Note: the PDK is modified. The flow below ran on IHP SG13G2 with a modified .lib file, in which the cells' delays, pin capacitances and power were randomly rescaled. The results are therefore not those of the original IHP SG13G2. The other PDK files (.lef, .gds, wire RC) are unchanged.

--- config.mk ---
export PLATFORM = ihp-sg13g2
export DESIGN_NAME = edge_frame_sequencer
export DESIGN_NICKNAME = d
export VERILOG_FILES = /design/src/rtl/edge_frame_sequencer.sv
export SDC_FILE = /design/constraint.sdc
export NUM_CORES = 1
export LEC_CHECK = 0
export BUFFER_PORTS_ARGS = -buffer_cell sg13g2_buf_2
export CORE_MARGIN = 35
export CORE_UTILIZATION = 30
export DETAILED_ROUTE_END_ITERATION = 6
export LIB_FILES = /design/modified/sg13g2_stdcell_typ_1p20V_25C.lib
export PLACE_DENSITY = 0.46
export SYNTH_ARGS = -nofsm -noshare
export SYNTH_HDL_FRONTEND = slang
export SYNTH_SLANG_ARGS = --single-unit
--- constraint.sdc ---
create_clock -name Clk -period 1.7 [get_ports Clk]
set_input_delay 0.34 -clock Clk [delete_from_list [all_inputs] [get_ports Clk]]
set_output_delay 0.34 -clock Clk [all_outputs]
set_load 0.03 [all_outputs]
--- src/rtl/edge_frame_sequencer.sv ---
// edge_frame_sequencer: frame-timing controller for the Edge pixel pipeline.
// Pulls pixels from an upstream valid/ready source and emits the Pixel/Frame/Line
// stream with horizontal and vertical blanking. After the last line it waits out
// the Edge pipeline latency and then reports the completed frame.
//
// Ports:
//   Clk, Reset          clock and synchronous active-high reset
//   Start, Continuous   frame start (taken in IDLE) and back-to-back mode (taken in DONE)
//   SrcPixel/SrcValid   upstream pixel data and its valid flag
//   SrcReady            combinational; high during ACTIVE slots
//   PixelOut/FrameOut/LineOut  registered stream to Edge, one cycle after each slot
//   Busy, Done          busy status and one-cycle frame-complete pulse
//   Underrun            sticky flag; the source missed an ACTIVE slot
//   FrameCount          count of completed frames (wraps)
module edge_frame_sequencer #(
    parameter int unsigned WIDTH    = 640,
    parameter int unsigned HEIGHT   = 480,
    parameter int unsigned HBLANK   = 16,
    parameter int unsigned VBLANK   = 4,
    parameter int unsigned PIPE_LAT = 9
) (
    input  logic        Clk,
    input  logic        Reset,
    input  logic        Start,
    input  logic        Continuous,
    input  logic [7:0]  SrcPixel,
    input  logic        SrcValid,
    output logic        SrcReady,
    output logic [7:0]  PixelOut,
    output logic        FrameOut,
    output logic        LineOut,
    output logic        Busy,
    output logic        Done,
    output logic        Underrun,
    output logic [15:0] FrameCount
);

    localparam int unsigned PIX_W = 8;
    localparam int unsigned CNT_W = 16;
    localparam int unsigned XW    = (WIDTH  > 1) ? $clog2(WIDTH)  : 1;
    localparam int unsigned YW    = (HEIGHT > 1) ? $clog2(HEIGHT) : 1;
    localparam int unsigned BMAX_HV = (HBLANK > VBLANK) ? HBLANK : VBLANK;
    localparam int unsigned BMAX    = (BMAX_HV > PIPE_LAT) ? BMAX_HV : PIPE_LAT;
    localparam int unsigned BW    = (BMAX > 1) ? $clog2(BMAX) : 1;

    typedef enum logic [2:0] {
        S_IDLE,
        S_ACTIVE,
        S_HBLANK,
        S_VBLANK,
        S_DRAIN,
        S_DONE
    } state_e;

    state_e             state_q, state_d;
    logic [XW-1:0]      x_q, x_d;
    logic [YW-1:0]      y_q, y_d;
    logic [BW-1:0]      b_q, b_d;
    logic [PIX_W-1:0]   pixel_q, pixel_d;
    logic               frame_q, frame_d;
    logic               line_q, line_d;
    logic               busy_q, busy_d;
    logic               done_q, done_d;
    logic               underrun_q, underrun_d;
    logic [CNT_W-1:0]   frame_count_q, frame_count_d;

    // State and output registers; reset overrides everything, including mid-frame.
    always_ff @(posedge Clk) begin
        if (Reset) begin
            state_q       <= S_IDLE;
            x_q           <= '0;
            y_q           <= '0;
            b_q           <= '0;
            pixel_q       <= '0;
            frame_q       <= 1'b0;
            line_q        <= 1'b0;
            busy_q        <= 1'b0;
            done_q        <= 1'b0;
            underrun_q    <= 1'b0;
            frame_count_q <= '0;
        end else begin
            state_q       <= state_d;
            x_q           <= x_d;
            y_q           <= y_d;
            b_q           <= b_d;
            pixel_q       <= pixel_d;
            frame_q       <= frame_d;
            line_q        <= line_d;
            busy_q        <= busy_d;
            done_q        <= done_d;
            underrun_q    <= underrun_d;
            frame_count_q <= frame_count_d;
        end
    end

    // Next-state, counters and registered stream outputs.
    always_comb begin
        state_d       = state_q;
        x_d           = x_q;
        y_d           = y_q;
        b_d           = b_q;
        pixel_d       = '0;
        frame_d       = 1'b0;
        line_d        = 1'b0;
        done_d        = 1'b0;
        underrun_d    = underrun_q;
        frame_count_d = frame_count_q;

        case (state_q)
            S_IDLE: begin
                if (Start) begin
                    state_d    = S_ACTIVE;
                    x_d        = '0;
                    y_d        = '0;
                    b_d        = '0;
                    underrun_d = 1'b0;
                end
            end
            S_ACTIVE: begin
                // Edge cannot stall: a missing pixel becomes a zero slot and timing moves on.
                pixel_d = SrcValid ? SrcPixel : '0;
                frame_d = (x_q == '0) && (y_q == '0);
                line_d  = (x_q == '0);
                if (!SrcValid) begin
                    underrun_d = 1'b1;
                end
                if (x_q == XW'(WIDTH - 1)) begin
                    x_d     = '0;
                    b_d     = '0;
                    state_d = (y_q == YW'(HEIGHT - 1)) ? S_VBLANK : S_HBLANK;
                end else begin
                    x_d = x_q + XW'(1);
                end
            end
            S_HBLANK: begin
                if (b_q == BW'(HBLANK - 1)) begin
                    state_d = S_ACTIVE;
                    b_d     = '0;
                    y_d     = y_q + YW'(1);
                end else begin
                    b_d = b_q + BW'(1);
                end
            end
            S_VBLANK: begin
                if (b_q == BW'(VBLANK - 1)) begin
                    state_d = S_DRAIN;
                    b_d     = '0;
                end else begin
                    b_d = b_q + BW'(1);
                end
            end
            S_DRAIN: begin
                // Count and flag are updated on entry so they line up with the DONE cycle.
                if (b_q == BW'(PIPE_LAT - 1)) begin
                    state_d       = S_DONE;
                    b_d           = '0;
                    done_d        = 1'b1;
                    frame_count_d = frame_count_q + CNT_W'(1);
                end else begin
                    b_d = b_q + BW'(1);
                end
            end
            S_DONE: begin
                if (Continuous) begin
                    state_d = S_ACTIVE;
                    x_d     = '0;
                    y_d     = '0;
                end else begin
                    state_d = S_IDLE;
                end
            end
            default: begin
                state_d = S_IDLE;
            end
        endcase

        busy_d = (state_d != S_IDLE);
    end

    assign SrcReady   = (state_q == S_ACTIVE);
    assign PixelOut   = pixel_q;
    assign FrameOut   = frame_q;
    assign LineOut    = line_q;
    assign Busy       = busy_q;
    assign Done       = done_q;
    assign Underrun   = underrun_q;
    assign FrameCount = frame_count_q;

endmodule

--- ihp-sg13g2_excerpts/config.mk ---
# From ihp-sg13g2/config.mk (excerpt)
# A value set with ?= is a default, which the design's own settings replace.
export DONT_USE_CELLS += \
sg13g2_lgcp_1 \
sg13g2_sighold \
sg13g2_slgcp_1 \
sg13g2_dfrbp_2
export MIN_ROUTING_LAYER    ?= Metal2
export MAX_ROUTING_LAYER    ?= Metal5
--- ihp-sg13g2_excerpts/tech.lef ---
# From ihp-sg13g2/lef/sg13g2_tech.lef (excerpt)
LAYER Metal2
  TYPE ROUTING ;
  DIRECTION VERTICAL ;
  PITCH 0.48 ;
  WIDTH 0.20 ;
END Metal2
LAYER Metal3
  TYPE ROUTING ;
  DIRECTION HORIZONTAL ;
  PITCH 0.42 ;
  WIDTH 0.20 ;
END Metal3
LAYER Metal4
  TYPE ROUTING ;
  DIRECTION VERTICAL ;
  PITCH 0.48 ;
  WIDTH 0.20 ;
END Metal4
LAYER Metal5
  TYPE ROUTING ;
  DIRECTION HORIZONTAL ;
  PITCH 0.42 ;
  WIDTH 0.20 ;
END Metal5
# From ihp-sg13g2/lef/sg13g2_stdcell.lef (excerpt)
SITE CoreSite
  CLASS CORE ;
  SIZE 0.48 BY 3.78 ;
END CoreSite
--- ihp-sg13g2_excerpts/setRC.tcl ---
# From ihp-sg13g2/setRC.tcl (excerpt)
# kohm/um and pF/um, for estimates until the routed wires are extracted.
set_layer_rc -layer Metal2 -resistance 2.53519E-03 -capacitance 1.69121E-04
set_layer_rc -layer Metal3 -resistance 1.54329E-03 -capacitance 1.82832E-04
set_layer_rc -layer Metal4 -resistance 6.31424E-04 -capacitance 1.66454E-04
set_layer_rc -layer Metal5 -resistance 6.84051E-04 -capacitance 8.57431E-05
set_wire_rc -signal -resistance 2.07259E-03 -capacitance 1.73072E-04
set_wire_rc -clock -resistance 2.48603E-03 -capacitance 1.44812E-04
--- ihp-sg13g2_excerpts/modified/cells.lib ---
/* modified .lib (not the original values) */
/* Excerpt of the modified library that the flow read. It holds, for a selection of cell families,
   the type with the most instances after synthesis of run 1. Some cells of the worst setup path
   after layout of run 1 are included. Some of that path's arcs have their delay table, with only
   the index points near the path's slews and loads. The other tables are samples, cut to their
   first index points. Everything else is left out. */
/* /design/modified/sg13g2_stdcell_typ_1p20V_25C.lib (modified) */
library (sg13g2_stdcell_typ_1p20V_25C) {
  delay_model : table_lookup;
  capacitive_load_unit (1,pf);
  leakage_power_unit : "1pW";
  time_unit : "1ns";
  voltage_unit : "1V";
  nom_voltage : 1.2;
  power_lut_template (POWER_7x7ds1) {
    variable_1 : input_transition_time;
    variable_2 : total_output_net_capacitance;
  }
  lu_table_template (TIMING_DELAY_7x7ds1) {
    variable_1 : input_net_transition;
    variable_2 : total_output_net_capacitance;
  }
  power_lut_template (passive_POWER_7x1ds1) {
    variable_1 : input_transition_time;
  }
  cell (sg13g2_a21oi_1) {
    area : 9.072;
    cell_leakage_power : 69.831;
    pin (Y) {
      direction : "output";
      function : "!((A1*A2)+B1)";
      timing () {
        related_pin : "A1";
        timing_sense : negative_unate;
        timing_type : combinational;
        cell_rise (TIMING_DELAY_7x7ds1) {
          index_1 ("0.0186, 0.0966, 0.174");
          index_2 ("0.001, 0.0234");
          values ( \
            "0.0591069, 0.225166", \
            "0.0915362, 0.266064", \
            "0.109288, 0.30045" \
          );
        }
      }
      internal_power () {
        related_pin : "B1";
        rise_power (POWER_7x7ds1) {
          index_1 ("0.0186, 0.0966");
          index_2 ("0.001, 0.0234");
          values ( \
            "0.00337331, 0.00404636", \
            "0.0032839, 0.00367202" \
          );
        }
      }
    }
    pin (A1) {
      direction : "input";
      capacitance : 0.00313448;
    }
    pin (A2) {
      direction : "input";
      capacitance : 0.00317147;
    }
    pin (B1) {
      direction : "input";
      capacitance : 0.00299342;
    }
  }
  cell (sg13g2_and2_1) {
    area : 9.072;
    cell_leakage_power : 67.4289;
    pin (X) {
      direction : "output";
      function : "(A*B)";
      timing () {
        related_pin : "A";
        timing_sense : positive_unate;
        timing_type : combinational;
        cell_rise (TIMING_DELAY_7x7ds1) {
          index_1 ("0.0186, 0.0966");
          index_2 ("0.001, 0.0234");
          values ( \
            "0.0967943, 0.19722", \
            "0.143791, 0.245638" \
          );
        }
      }
    }
    pin (A) {
      direction : "input";
      capacitance : 0.00343246;
    }
    pin (B) {
      direction : "input";
      capacitance : 0.00342376;
    }
  }
  cell (sg13g2_buf_1) {
    area : 7.2576;
    cell_leakage_power : 79.4282;
    pin (X) {
      direction : "output";
      function : "A";
    }
    pin (A) {
      direction : "input";
      capacitance : 0.00230866;
    }
  }
  cell (sg13g2_buf_2) {
    area : 9.072;
    pin (X) {
      direction : "output";
      function : "A";
      timing () {
        related_pin : "A";
        timing_sense : positive_unate;
        timing_type : combinational;
        cell_rise (TIMING_DELAY_7x7ds1) {
          index_1 ("0.0966, 0.174");
          index_2 ("0.001, 0.0468, 0.078");
          values ( \
            "0.127171, 0.224023, 0.283478", \
            "0.160117, 0.258983, 0.31853" \
          );
        }
      }
    }
    pin (A) {
      direction : "input";
      capacitance : 0.00267165;
    }
  }
  cell (sg13g2_buf_4) {
    area : 14.5152;
    pin (X) {
      direction : "output";
      function : "A";
      timing () {
        related_pin : "A";
        timing_sense : positive_unate;
        timing_type : combinational;
        cell_rise (TIMING_DELAY_7x7ds1) {
          index_1 ("0.0186, 0.0966");
          index_2 ("0.001, 0.0936");
          values ( \
            "0.0963733, 0.199202", \
            "0.153084, 0.257521" \
          );
        }
      }
    }
    pin (A) {
      direction : "input";
      capacitance : 0.00377619;
    }
  }
  cell (sg13g2_dfrbpq_1) {
    area : 48.9888;
    cell_leakage_power : 306.31;
    pin (Q) {
      direction : "output";
      function : "IQ";
      timing () {
        related_pin : "CLK";
        timing_sense : non_unate;
        timing_type : rising_edge;
        cell_rise (TIMING_DELAY_7x7ds1) {
          index_1 ("0.0186, 0.0966");
          index_2 ("0.0234, 0.039, 0.0648");
          values ( \
            "0.223772, 0.267521, 0.340109", \
            "0.262299, 0.306165, 0.378392" \
          );
        }
      }
    }
    pin (CLK) {
      direction : "input";
      capacitance : 0.00288047;
      internal_power () {
        rise_power (passive_POWER_7x1ds1) {
          index_1 ("0.0186, 0.0966");
          values ( \
            "0.01889, 0.0182295" \
          );
        }
      }
    }
    pin (D) {
      direction : "input";
      capacitance : 0.0014764;
    }
    pin (RESET_B) {
      direction : "input";
      capacitance : 0.00529013;
    }
    ff (IQ,IQN) {
      clear : "RESET_B'";
      clocked_on : "CLK";
      next_state : "D";
    }
  }
  cell (sg13g2_inv_1) {
    area : 5.4432;
    cell_leakage_power : 56.7029;
    pin (Y) {
      direction : "output";
      function : "!(A)";
    }
    pin (A) {
      direction : "input";
      capacitance : 0.00387106;
    }
  }
  cell (sg13g2_inv_2) {
    area : 7.2576;
    pin (Y) {
      direction : "output";
      function : "!(A)";
      timing () {
        related_pin : "A";
        timing_sense : negative_unate;
        timing_type : combinational;
        cell_rise (TIMING_DELAY_7x7ds1) {
          index_1 ("0.0186, 0.0966, 0.174");
          index_2 ("0.001, 0.0468");
          values ( \
            "0.0257498, 0.121395", \
            "0.0484754, 0.182471", \
            "0.0595102, 0.230551" \
          );
        }
      }
    }
    pin (A) {
      direction : "input";
      capacitance : 0.00766109;
    }
  }
  cell (sg13g2_mux2_1) {
    area : 18.144;
    cell_leakage_power : 160.12;
    pin (X) {
      direction : "output";
      function : "(!S*A0)+(S*A1)";
      timing () {
        related_pin : "A0";
        timing_sense : positive_unate;
        timing_type : combinational;
        cell_rise (TIMING_DELAY_7x7ds1) {
          index_1 ("0.0186, 0.0966, 0.174");
          index_2 ("0.001, 0.0234");
          values ( \
            "0.0777625, 0.147273", \
            "0.112718, 0.182556", \
            "0.136505, 0.207222" \
          );
        }
      }
    }
    pin (A0) {
      direction : "input";
      capacitance : 0.00316983;
    }
    pin (A1) {
      direction : "input";
      capacitance : 0.00328846;
    }
    pin (S) {
      direction : "input";
      capacitance : 0.00575735;
    }
  }
  cell (sg13g2_nand2_1) {
    area : 7.2576;
    cell_leakage_power : 46.31;
    pin (Y) {
      direction : "output";
      function : "!(A*B)";
      timing () {
        related_pin : "A";
        timing_sense : negative_unate;
        timing_type : combinational;
        cell_fall (TIMING_DELAY_7x7ds1) {
          index_1 ("0.0966, 0.174");
          index_2 ("0.001, 0.0234, 0.039");
          values ( \
            "0.0428743, 0.134135, 0.186443", \
            "0.0532759, 0.16297, 0.218854" \
          );
        }
      }
    }
    pin (A) {
      direction : "input";
      capacitance : 0.00294365;
    }
    pin (B) {
      direction : "input";
      capacitance : 0.00303768;
    }
  }
  cell (sg13g2_nor2_1) {
    area : 7.2576;
    cell_leakage_power : 42.291;
    pin (Y) {
      direction : "output";
      function : "!(A+B)";
      timing () {
        related_pin : "A";
        timing_sense : negative_unate;
        timing_type : combinational;
        cell_rise (TIMING_DELAY_7x7ds1) {
          index_1 ("0.0186, 0.0966");
          index_2 ("0.001, 0.0234");
          values ( \
            "0.0541128, 0.223063", \
            "0.0846377, 0.263212" \
          );
        }
      }
      internal_power () {
        related_pin : "B";
        rise_power (POWER_7x7ds1) {
          index_1 ("0.0186, 0.0966");
          index_2 ("0.001, 0.0234, 0.039");
          values ( \
            "0.00266232, 0.00316028, 0.00316326", \
            "0.00256289, 0.00285839, 0.00290072" \
          );
        }
      }
    }
    pin (A) {
      direction : "input";
      capacitance : 0.00410492;
    }
    pin (B) {
      direction : "input";
      capacitance : 0.00394073;
    }
  }
  cell (sg13g2_o21ai_1) {
    area : 9.072;
    cell_leakage_power : 126.64;
    pin (Y) {
      direction : "output";
      function : "!((A1+A2)*B1)";
      timing () {
        related_pin : "A1";
        timing_sense : negative_unate;
        timing_type : combinational;
        cell_rise (TIMING_DELAY_7x7ds1) {
          index_1 ("0.0186, 0.0966");
          index_2 ("0.001, 0.0234, 0.039");
          values ( \
            "0.0601573, 0.201264, 0.297886", \
            "0.0858135, 0.230429, 0.327305" \
          );
        }
      }
    }
    pin (A1) {
      direction : "input";
      capacitance : 0.00380985;
    }
    pin (A2) {
      direction : "input";
      capacitance : 0.00377488;
    }
    pin (B1) {
      direction : "input";
      capacitance : 0.00362688;
    }
  }
  cell (sg13g2_or3_1) {
    area : 12.7008;
    cell_leakage_power : 68.2769;
    pin (X) {
      direction : "output";
      function : "(A+B+C)";
      timing () {
        related_pin : "A";
        timing_sense : positive_unate;
        timing_type : combinational;
        cell_rise (TIMING_DELAY_7x7ds1) {
          index_1 ("0.0186, 0.0966");
          index_2 ("0.001, 0.0234, 0.039");
          values ( \
            "0.0794044, 0.162602, 0.216366", \
            "0.129694, 0.213377, 0.267091" \
          );
        }
      }
    }
    pin (A) {
      direction : "input";
      capacitance : 0.00389135;
    }
    pin (B) {
      direction : "input";
      capacitance : 0.00379145;
    }
    pin (C) {
      direction : "input";
      capacitance : 0.00360462;
    }
  }
  cell (sg13g2_tiehi) {
    area : 7.2576;
    cell_leakage_power : 34.259;
    pin (L_HI) {
      direction : "output";
      function : "1";
    }
  }
  cell (sg13g2_xnor2_1) {
    area : 14.5152;
    cell_leakage_power : 91.5405;
    pin (Y) {
      direction : "output";
      function : "!(A^B)";
      timing () {
        related_pin : "A";
        timing_sense : non_unate;
        timing_type : combinational;
        cell_rise (TIMING_DELAY_7x7ds1) {
          index_1 ("0.0186, 0.0966");
          index_2 ("0.001, 0.0234, 0.039");
          values ( \
            "0.0478686, 0.164045, 0.243185", \
            "0.0721053, 0.192353, 0.271814" \
          );
        }
      }
    }
    pin (A) {
      direction : "input";
      capacitance : 0.00635262;
    }
    pin (B) {
      direction : "input";
      capacitance : 0.00574979;
    }
  }
}
Results with the modified .lib:
Cells and area after synthesis of run 1, for the excerpt's cell types
instances and area
  library cell                   count  area of all instances (um^2)
  dfrbpq_1                       55     2,694.4
  nor2_1                         41     297.6
  a21oi_1                        30     272.2
  o21ai_1                        20     181.4
  nand2_1                        19     137.9
  and2_1                         15     136.1
  inv_1                          13     70.8
  xnor2_1                        10     145.2
  buf_1                          7      50.8
  or3_1                          5      63.5
  buf_2                          4      36.3
  buf_4                          2      29.0
  mux2_1                         1      18.1
  tiehi                          1      7.3
  types not in the excerpt (20)  90     1,052.2
  all cells                      313    5,192.7

Worst setup path after layout of run 1, arc by arc
With extracted wires. A load is pins plus wire; the timer also models wire resistance, so a delay can differ from the table's value at that load.

launch
  path type = register -> output
  launch clock arrival = 0.3329 ns

arcs
  library cell  timing arc  edges       wire delay to the input (ns)  input slew (ns)  load (pF)  arc delay (ns)  output arrival (ns)
  dfrbpq_1      CLK->Q      rise->rise  0.0000                        0.0653           0.0405     0.2946          0.6276
  buf_2         A->X        rise->rise  0.0003                        0.1706           0.0289     0.2185          0.8463
  nand2_1       A->Y        rise->fall  0.0006                        0.0975           0.0165     0.1060          0.9530
  inv_2         A->Y        fall->rise  0.0002                        0.0926           0.0217     0.1067          1.0598
  buf_4         A->X        rise->rise  0.0004                        0.0897           0.0337     0.1846          1.2448

at the end point
  arrival = 1.2454 ns
  required time = 1.3600 ns
  path slack = 0.1146 ns

Results with the modified .lib:
==> flow_summary.ini, run 1 <==
[drt]
route.detailed.drc = 0
postRouteAntennaNets = 0
detail_route.wl_per_cell_microns = 23.5
wl_microns = 10100
vias = 2365
drt-pass1-iter-count = 4
avgViaCountPerCell = 5.47
drt-initial-drc-count = 82

[floorplan]
rows = 34
die_h_microns = 202
start_util_pct = 30.7
fp.coreArea_sq_um = 16900
dieWidth_microns = 202
tap-cell-count = 0
die_area_sq_um = 40600
boundaryPins = 43

[synthesis]
ys_ff_latch = 55
yosysSeqAreaShare_pct = 51.9
yosys_warnings = 1
avgSynthCellArea_sq_um = 16.6
synth.area.top_cells = dfrbpq_1, nor2_1, a21oi_1
synth_area_sq_um = 5190
syn-instance-count = 313
synthDistinctLibCells = 34
synth.top_cell.area_share_pct = 51.9
yosysTopAreaCell = dfrbpq_1

[run_status]
status = finished, final reports clean

[placed_design]
dp_hpwl_microns = 7930
gp_congestion = 0.508
postPlaceCellArea_sq_um = 6030
portBuffers = 42
place_ws_ns = 0.127

[sta]
max_slew_margin_pct = 87.4
rsz0062_at_grt = no
setup_violations = 0
slew_violations = 0
period_needed_ns = 1.59
finClkSkew_ns = 0.0154
tns_ns = 0
fmax_mhz = 631
timing.final.crit_share_pct = 93.3
fin_ws_ns = 0.115
tightest_slew_ns = 0.315
final_hold_viol_count = 0
drv_fanout = 0

[cells_and_area]
areaGrowthSynthToFinish_pct = 19.2
final_core_util_pct = 36.6
fillers = 1108
multiInputGateArea_sq_um = 2300
drive_above_1_share_pct = 15.0
n_antenna_cell = 0
design_area_sq_um = 6190
nNetsFinal = 446
seq_area_sq_um = 2690

[power]
leakagePower_nw = 406
peakVddDrop_v = 0.00507
powerDensity_nw_per_um2 = 588
finalPower_mw = 3.64

[worst_setup_path]
worstPathArrival_ns = 1.25
reg2reg_to = FrameCount[15]$_SDFFE_PP0P_
crit_type = flop to primary output
r2r-start = FrameCount[1]$_SDFFE_PP0P_
r2r_cells = 6
rrSetupSlack_ns = 0.14
critPathMaxStageDelay_ns = 0.29
worst-path-max-fanout = 8
crit_path_start_kind = flop
worstPathRequired_ns = 1.36
crit_chain = buf_2, nand2_1, inv_2, buf_4
end_kind = primary output
critPathSlowestCell = dfrbpq_1

[grt]
overflow = 0
grt_util_all_layers_pct = 3.44
antenna_found_initial = 0
grt_pass1_vias = 2529
grt_pass1_wl_microns = 15900
grt_max_degree = 9

[run]
max_cap_viol_count = 0

[cts]
numCtsBuffers = 9
cts_tree = built
htreeDepth = 3
cts.clk_slew.worst_paths_ns = 0.07
cts_buffer_depth = 2
root_buffer = buf_4
clk_latency_ns = 0.35
clkSinkCount = 55

[hold_path]
holdPathStages = 2
hp-class = input pin to flop
holdPathEnd = PixelOut[3]$_SDFF_PP0_
holdCritStartpoint = SrcPixel[3]
==> what timing repair did <==
action,CTS,global route
endpoints found under the setup margin,0,2
gates resized for setup,0,2
hold buffers,0,0
setup buffers,0,2
==> stage by stage <==
stage	std cells	hold slack (ns)
4_1_cts	430	0.170
3_5_place_dp	420	0.320
3_3_place_gp	420	0.319
6_report	432	0.194
5_1_grt	432	0.152
2_1_floorplan	367	0.322
==> where the power goes <==
group	switching (mW)	internal [mW]	total, mW
logic	0.0820	0.0478	0.130
clock network	0.290	0.224	0.515
registers	0.00649	2.99	3.00
total	0.379	3.26	3.64
==> sequential cells by signal (all words and copies together), names as in the netlist <==
name / count
PixelOut: 8
Underrun: 1
Busy: 1
b_q: 4
FrameOut: 1
Done: 1
LineOut: 1
state_q: 3
FrameCount: 16
x_q: 10
y_q: 9
==> synth_stat cells, drive strengths merged <==
master	instances
nor3	10
a21o	2
a21oi	32
nand3	10
nor2b	7
nand4	11
a221oi	1
and4	9
tiehi	1
dfrbpq	55
nor4	10
buf	13
mux2	1
and2	15
or2	2
inv	13
and3	3
or3	5
xor2	10
o21ai	20
xnor2	10
nand2b	6
nor2	41
or4	1
nand3b	3
nand2	19
a22oi	3
==> per-layer routing <==
layer,up-vias,wire length [microns],track usage [%]
Metal5,-,0,0
Metal4,0,52,0
Metal3,13,4450,5.63
Metal2,1033,5640,8.42
Metal1,1319,-,-
==> cell families (layout without fill, tap and decap cells) <==
| group | Yosys count | after routing | share of synthesized area, % |
|---|---|---|---|
| simple gates | 152 | 152 | 27.7 |
| compound gates | 58 | 58 | 10.7 |
| flops | 55 | 55 | 51.9 |
| buf+inv | 26 | 91 | 3.60 |
| xor+xnor | 20 | 20 | 5.59 |
| other cells | 1 | 55 | 0.140 |
| mux | 1 | 1 | 0.349 |
==> layout make-up <==
class	count	area share, %
clock buffer	10	2.26
inverter	13	1.17
multi-input combinational	231	37.2
sequential	55	43.5
tie	55	6.45
timing repair buffer	68	9.38
==> cell usage in the layout, fill, tap and decap left out, drive strengths merged, types with 3 or more instances in the layout <==
cell type / count
xnor2: 10
nor3: 10
dfrbpq: 55
and4: 9
a22oi: 3
nand4: 11
nand2: 19
nand3: 10
nor4: 10
buf: 78
tiehi: 55
nor2b: 7
nand3b: 3
or3: 5
a21oi: 32
and3: 3
nor2: 41
xor2: 10
inv: 13
nand2b: 6
o21ai: 20
and2: 15
==> worst max-delay path by stage <==
stage	slack (ns)	start	cells past startpoint	end
floorplan	0.21	FrameCount[8]$_SDFFE_PP0P_	6	FrameCount[14]$_SDFFE_PP0P_
global placement	0.13	b_q[2]$_SDFFE_PP0P_	6	FrameCount[15]$_SDFFE_PP0P_
detailed placement	0.13	b_q[2]$_SDFFE_PP0P_	6	FrameCount[15]$_SDFFE_PP0P_
CTS	0.0002	state_q[0]$_SDFF_PP0_	4	SrcReady
global route	0.001	FrameCount[1]$_SDFFE_PP0P_	6	FrameCount[15]$_SDFFE_PP0P_
finish	0.11	state_q[0]$_SDFF_PP0_	4	SrcReady
==> critical path, delay by kind of cell, from the launching register on <==
family,cells,cell delay (ns)
buf+inv,3,0.51
flops,1,0.29
simple gates,1,0.11
Note: power is estimated with default switching activity, not from simulation.
==> inputs of run 2 (changes only) <==
Settings changed: ABC_AREA set to 1.
Clock period 1.7 ns to 1.96 ns, I/O delays scaled along.
Results with the modified .lib:
==> flow_summary.ini, run 2 <==
[drt]
postRouteAntennaNets = 0
drt-pass1-iter-count = 4
wl_microns = 9570
avgViaCountPerCell = 4.87
detail_route.wl_per_cell_microns = 19.9
vias = 2349
drt-initial-drc-count = 69
route.detailed.drc = 0

[cells_and_area]
nNetsFinal = 496
areaGrowthSynthToFinish_pct = 19.0
drive_above_1_share_pct = 13.9
n_antenna_cell = 0
final_cell_mix = inv_1, dfrbpq_1, tiehi
layout_commonest_cell = inv_1
design_area_sq_um = 6140
largest_reg_flops = 16

[power]
powerDensity_nw_per_um2 = 523
leakagePower_nw = 388
peakVddDrop_v = 0.00690

[worst_setup_path]
worstPathRequired_ns = 1.57
crit_path_start_kind = flop
worstPathArrival_ns = 1.32
crit_type = flop to primary output
worst-path-max-fanout = 6
end_kind = primary output

[floorplan]
die_h_microns = 201
boundaryPins = 43
dieWidth_microns = 201
rows = 33
die_area_sq_um = 40500
fp.coreArea_sq_um = 16300
start_util_pct = 31.6
tap-cell-count = 0

[sta]
tightest_slew_ns = 0.249
period_needed_ns = 1.71
finClkSkew_ns = 0.0106
fin_ws_ns = 0.248
tns_ns = 0
timing.final.crit_share_pct = 87.3
final_hold_viol_count = 0
setup_violations = 0
worst_hold_slack_ns = 0.240
rsz0062_at_grt = no
drv_fanout = 0
max_slew_margin_pct = 90.1
fmax_mhz = 584
slew_violations = 0

[synthesis]
avgSynthCellArea_sq_um = 14.1
synth_most_common_cell = inv_1
synth_area_sq_um = 5160
synthDistinctLibCells = 26
ys.flop_type = dfrbpq_1
yosysTopAreaCell = dfrbpq_1
synth.area.top_cells = dfrbpq_1, inv_1, nand3_1
yosysSeqAreaShare_pct = 52.2
synthTopCellsByCount = inv_1, dfrbpq_1, nand2_1
syn-instance-count = 367
synth.top_cell.area_share_pct = 52.2
ys_ff_latch = 55
yosys_warnings = 1

[placed_design]
gp_congestion = 0.511
dp_hpwl_microns = 7740
postPlaceCellArea_sq_um = 5970
portBuffers = 42
place_ws_ns = 0.200

[cts]
root_buffer = buf_4
clkSinkCount = 55
cts_buffer_depth = 2
cts_tree = built
clk_latency_ns = 0.34
htreeDepth = 3
numCtsBuffers = 9
cts.clk_slew.worst_paths_ns = 0.07
cts_hold_buf = 0

[grt]
grt_pass1_wl_microns = 14700
grt_pass1_vias = 2380
grt_max_degree = 9
grt_util_all_layers_pct = 3.25
overflow = 0
antenna_found_initial = 0

[run_status]
status = finished, final reports clean

[run]
max_cap_viol_count = 0

[hold_path]
hp-class = input pin to flop
-- run 2: final cells by class --
class / instances / area [sq um]
repair buffers: 55 / 494
inverters: 97 / 544
multi-input cells: 210 / 1870
tie cells: 55 / 399
fillers: 1102 / 10200
clock buffers: 10 / 140
flip-flops and latches: 55 / 2690
-- run 2: repair_timing --
item | in CTS | in global routing
setup buffers | 0 | 3
gates resized for setup | 0 | 2
endpoints found under the setup margin | 0 | 4
-- run 2: final timing paths --
| check | start | endpoint | slack, ns | cells past startpoint |
|---|---|---|---|---|
| min | SrcPixel[0] | PixelOut[0]$_SDFF_PP0_ | 0.24 | 2 |
| max reg2reg | state_q[0]$_SDFF_PP0_ | FrameCount[15]$_SDFFE_PP0P_ | 0.27 | 12 |
| min reg2reg | x_q[9]$_SDFFE_PP0P_ | state_q[1]$_SDFF_PP0_ | 0.36 | 2 |
| max | state_q[2]$_SDFF_PP0_ | SrcReady | 0.25 | 4 |
-- run 2: kinds of logic after synthesis --
logic type / count (synthesis) / share of synthesized area [%]
other: 1 / 0.141
AND/OR/NAND/NOR: 172 / 28.9
flip-flops: 55 / 52.2
buffers and inverters: 101 / 11.4
AO/OA/AOI/OAI: 37 / 7.03
XOR/XNOR: 1 / 0.281
-- run 2: layer usage --
layer | routed length (microns) | track usage (%) | vias up
Metal5 | 0 | 0 | -
Metal4 | 75 | 0 | 0
Metal3 | 4790 | 6.07 | 23
Metal2 | 4710 | 6.97 | 966
Metal1 | - | - | 1360
-- run 2: power by group --
part	internal, mW	switching [mW]
clock	0.195	0.255
sequential	2.61	0.00749
combinational	0.0575	0.0899
total	2.86	0.352
-- run 2: per-stage QoR --
stage	total power [mW]	util [%]	instances
after floorplan	2.77	-	421
after global placement	2.81	36.6	469
after detailed placement	2.81	36.6	469
after CTS	3.23	37.4	479
after global routing	3.29	37.6	482
final	3.21	37.6	482
-- run 2: worst max-delay path, stage by stage, from the launching register on --
cell      delay [ns]
dfrbpq_1        0.24
inv_1           0.14
nand3_1         0.19
inv_2           0.18
buf_2           0.22
==> inputs of run 3 (changes only) <==
Settings changed: CELL_PAD_IN_SITES_DETAIL_PLACEMENT set to 1, CELL_PAD_IN_SITES_GLOBAL_PLACEMENT set to 1, CORE_MARGIN 35 to unset, CORE_UTILIZATION 30 to 48, PLACE_DENSITY 0.46 to 0.85.
Results with the modified .lib:
==> flow_summary.ini, run 3 (synthesis gave the netlist of run 2 again) <==
[drt]
vias = 2454
route.detailed.drc = 0
wl_metal4_microns = 216
routed-wl-metal3_microns = 3700
drt-initial-drc-count = 146
wl_microns = 9210
detail_route.wl_per_cell_microns = 19.2
postRouteAntennaNets = 0
drt-pass1-iter-count = 4
top_layer_used = Metal4
avgViaCountPerCell = 5.11
drt-metal2-wl_microns = 5300

[floorplan]
rows = 27
start_util_pct = 49.0
boundaryPins = 43
dieWidth_microns = 139
die_area_sq_um = 19200
tap-cell-count = 0
fp.coreArea_sq_um = 10500
die_h_microns = 139

[run_status]
status = finished, final reports clean

[cells_and_area]
final_core_util_pct = 58.1
multiInputGateArea_sq_um = 1870
largest_reg_flops = 16
areaGrowthSynthToFinish_pct = 18.5
design_area_sq_um = 6110
n_antenna_cell = 0
drive_above_1_share_pct = 14.2
fin_cells = 480
seq_area_sq_um = 2690
layout_commonest_cell = inv_1
fillers = 776
nNetsFinal = 494
final_cell_mix = inv_1, dfrbpq_1, tiehi

[sta]
fin_ws_ns = 0.214
timing.final.crit_share_pct = 89.1
rsz0062_at_grt = no
finClkSkew_ns = 0.00756
slew_violations = 0
period_needed_ns = 1.75
tns_ns = 0
setup_violations = 0
final_hold_viol_count = 0
fmax_mhz = 573
drv_fanout = 0
worst_hold_slack_ns = 0.243
max_slew_margin_pct = 90.7
tightest_slew_ns = 0.234

[power]
power_frac_clock_pct = 13.2
power_switching_share_pct = 10.2
powerDensity_nw_per_um2 = 521
peakVddDrop_v = 0.00614
power.share.combinational_pct = 4.5
finalPower_mw = 3.18
p_switching_uw = 326
p_seq_share_pct = 82.2
cellInternalPower_mw = 2.86
leakagePower_nw = 151

[worst_setup_path]
worstPathRequired_ns = 2.19
cpLargestDelayFamily = simple AND/OR/NAND/NOR gates
worst-path-max-fanout = 6
crit_path_frequent_cell = nand4_1
crit_path_start_kind = flop
crit_chain = inv_4, nand3_1, buf_1, inv_1, nand4_1, nor2b_1, nand4_1, nor2b_1, nand4_1, nand2_1, nand3_1, inv_1
critPathBufInv = 4
crit_type = flop to flop
critPathSlowestCell = dfrbpq_1
end_kind = flop
worstPathArrival_ns = 1.97
critPathMaxStageDelay_ns = 0.27

[cts]
htreeDepth = 3
numCtsBuffers = 9
cts_buffer_depth = 2
cts_tree = built
clk_latency_ns = 0.34
cts.clk_slew.worst_paths_ns = 0.07
root_buffer = buf_4
cts_hold_buf = 0
clkSinkCount = 55

[run]
max_cap_viol_count = 0

[grt]
overflow = 0
grt_pass1_vias = 2574
grt_max_degree = 9
grt_pass1_wl_microns = 15300
grt_util_all_layers_pct = 6.98
antenna_found_initial = 0

[placed_design]
place_ws_ns = 0.122
dp_cells = 470
postPlaceCellArea_sq_um = 5970
gp_congestion = 0.482
dp_hpwl_microns = 7610
portBuffers = 42

[hold_path]
hp-class = input pin to flop
run 3: cell count changes in the layout (fill, tap and decap cells not counted):
cell,before,now
buf_8,1,0
inv_2,6,7
buf_1,11,10
inv_1,90,89
nand2_1,52,51
nand2_2,0,1
run 3: worst paths after layout:
path	start	endpoint	slack, ns	depth (start not counted)
setup reg to reg	state_q[0]$_SDFF_PP0_	FrameCount[15]$_SDFFE_PP0P_	0.21	12
hold / removal	SrcPixel[5]	PixelOut[5]$_SDFF_PP0_	0.24	2
hold reg to reg	x_q[9]$_SDFFE_PP0P_	state_q[1]$_SDFF_PP0_	0.36	2
setup / recovery	state_q[0]$_SDFF_PP0_	FrameCount[15]$_SDFFE_PP0P_	0.21	12
run 3: area by class of cell:
| cell class | instances | area share [%] |
|---|---|---|
| Sequential cell | 55 | 44.1 |
| Multi-Input combinational cell | 210 | 30.6 |
| Inverter | 97 | 8.93 |
| Timing Repair Buffer | 53 | 7.57 |
| Tie cell | 55 | 6.53 |
| Clock buffer | 10 | 2.28 |
run 3: power by group through the flow:
stage / sequential, mW / combinational (mW) / clock, mW
after global placement: 2.67 / 0.140 / 0
final: 2.62 / 0.145 / 0.421
after detailed placement: 2.67 / 0.142 / 0
after floorplan: 2.68 / 0.0912 / 0
after global routing: 2.61 / 0.161 / 0.482
after CTS: 2.61 / 0.142 / 0.446
run 3: per-layer routing:
| layer | vias to the layer above | global-route usage [%] |
|---|---|---|
| Metal1 | 1361 | - |
| Metal2 | 1050 | 19.5 |
| Metal3 | 43 | 9.62 |
| Metal4 | 0 | 0.0729 |
| Metal5 | - | 0 |
run 3: what timing repair did:
action,in CTS,in global routing
setup buffers,0,0
gates resized for setup,0,4
endpoints found under the setup margin,0,5
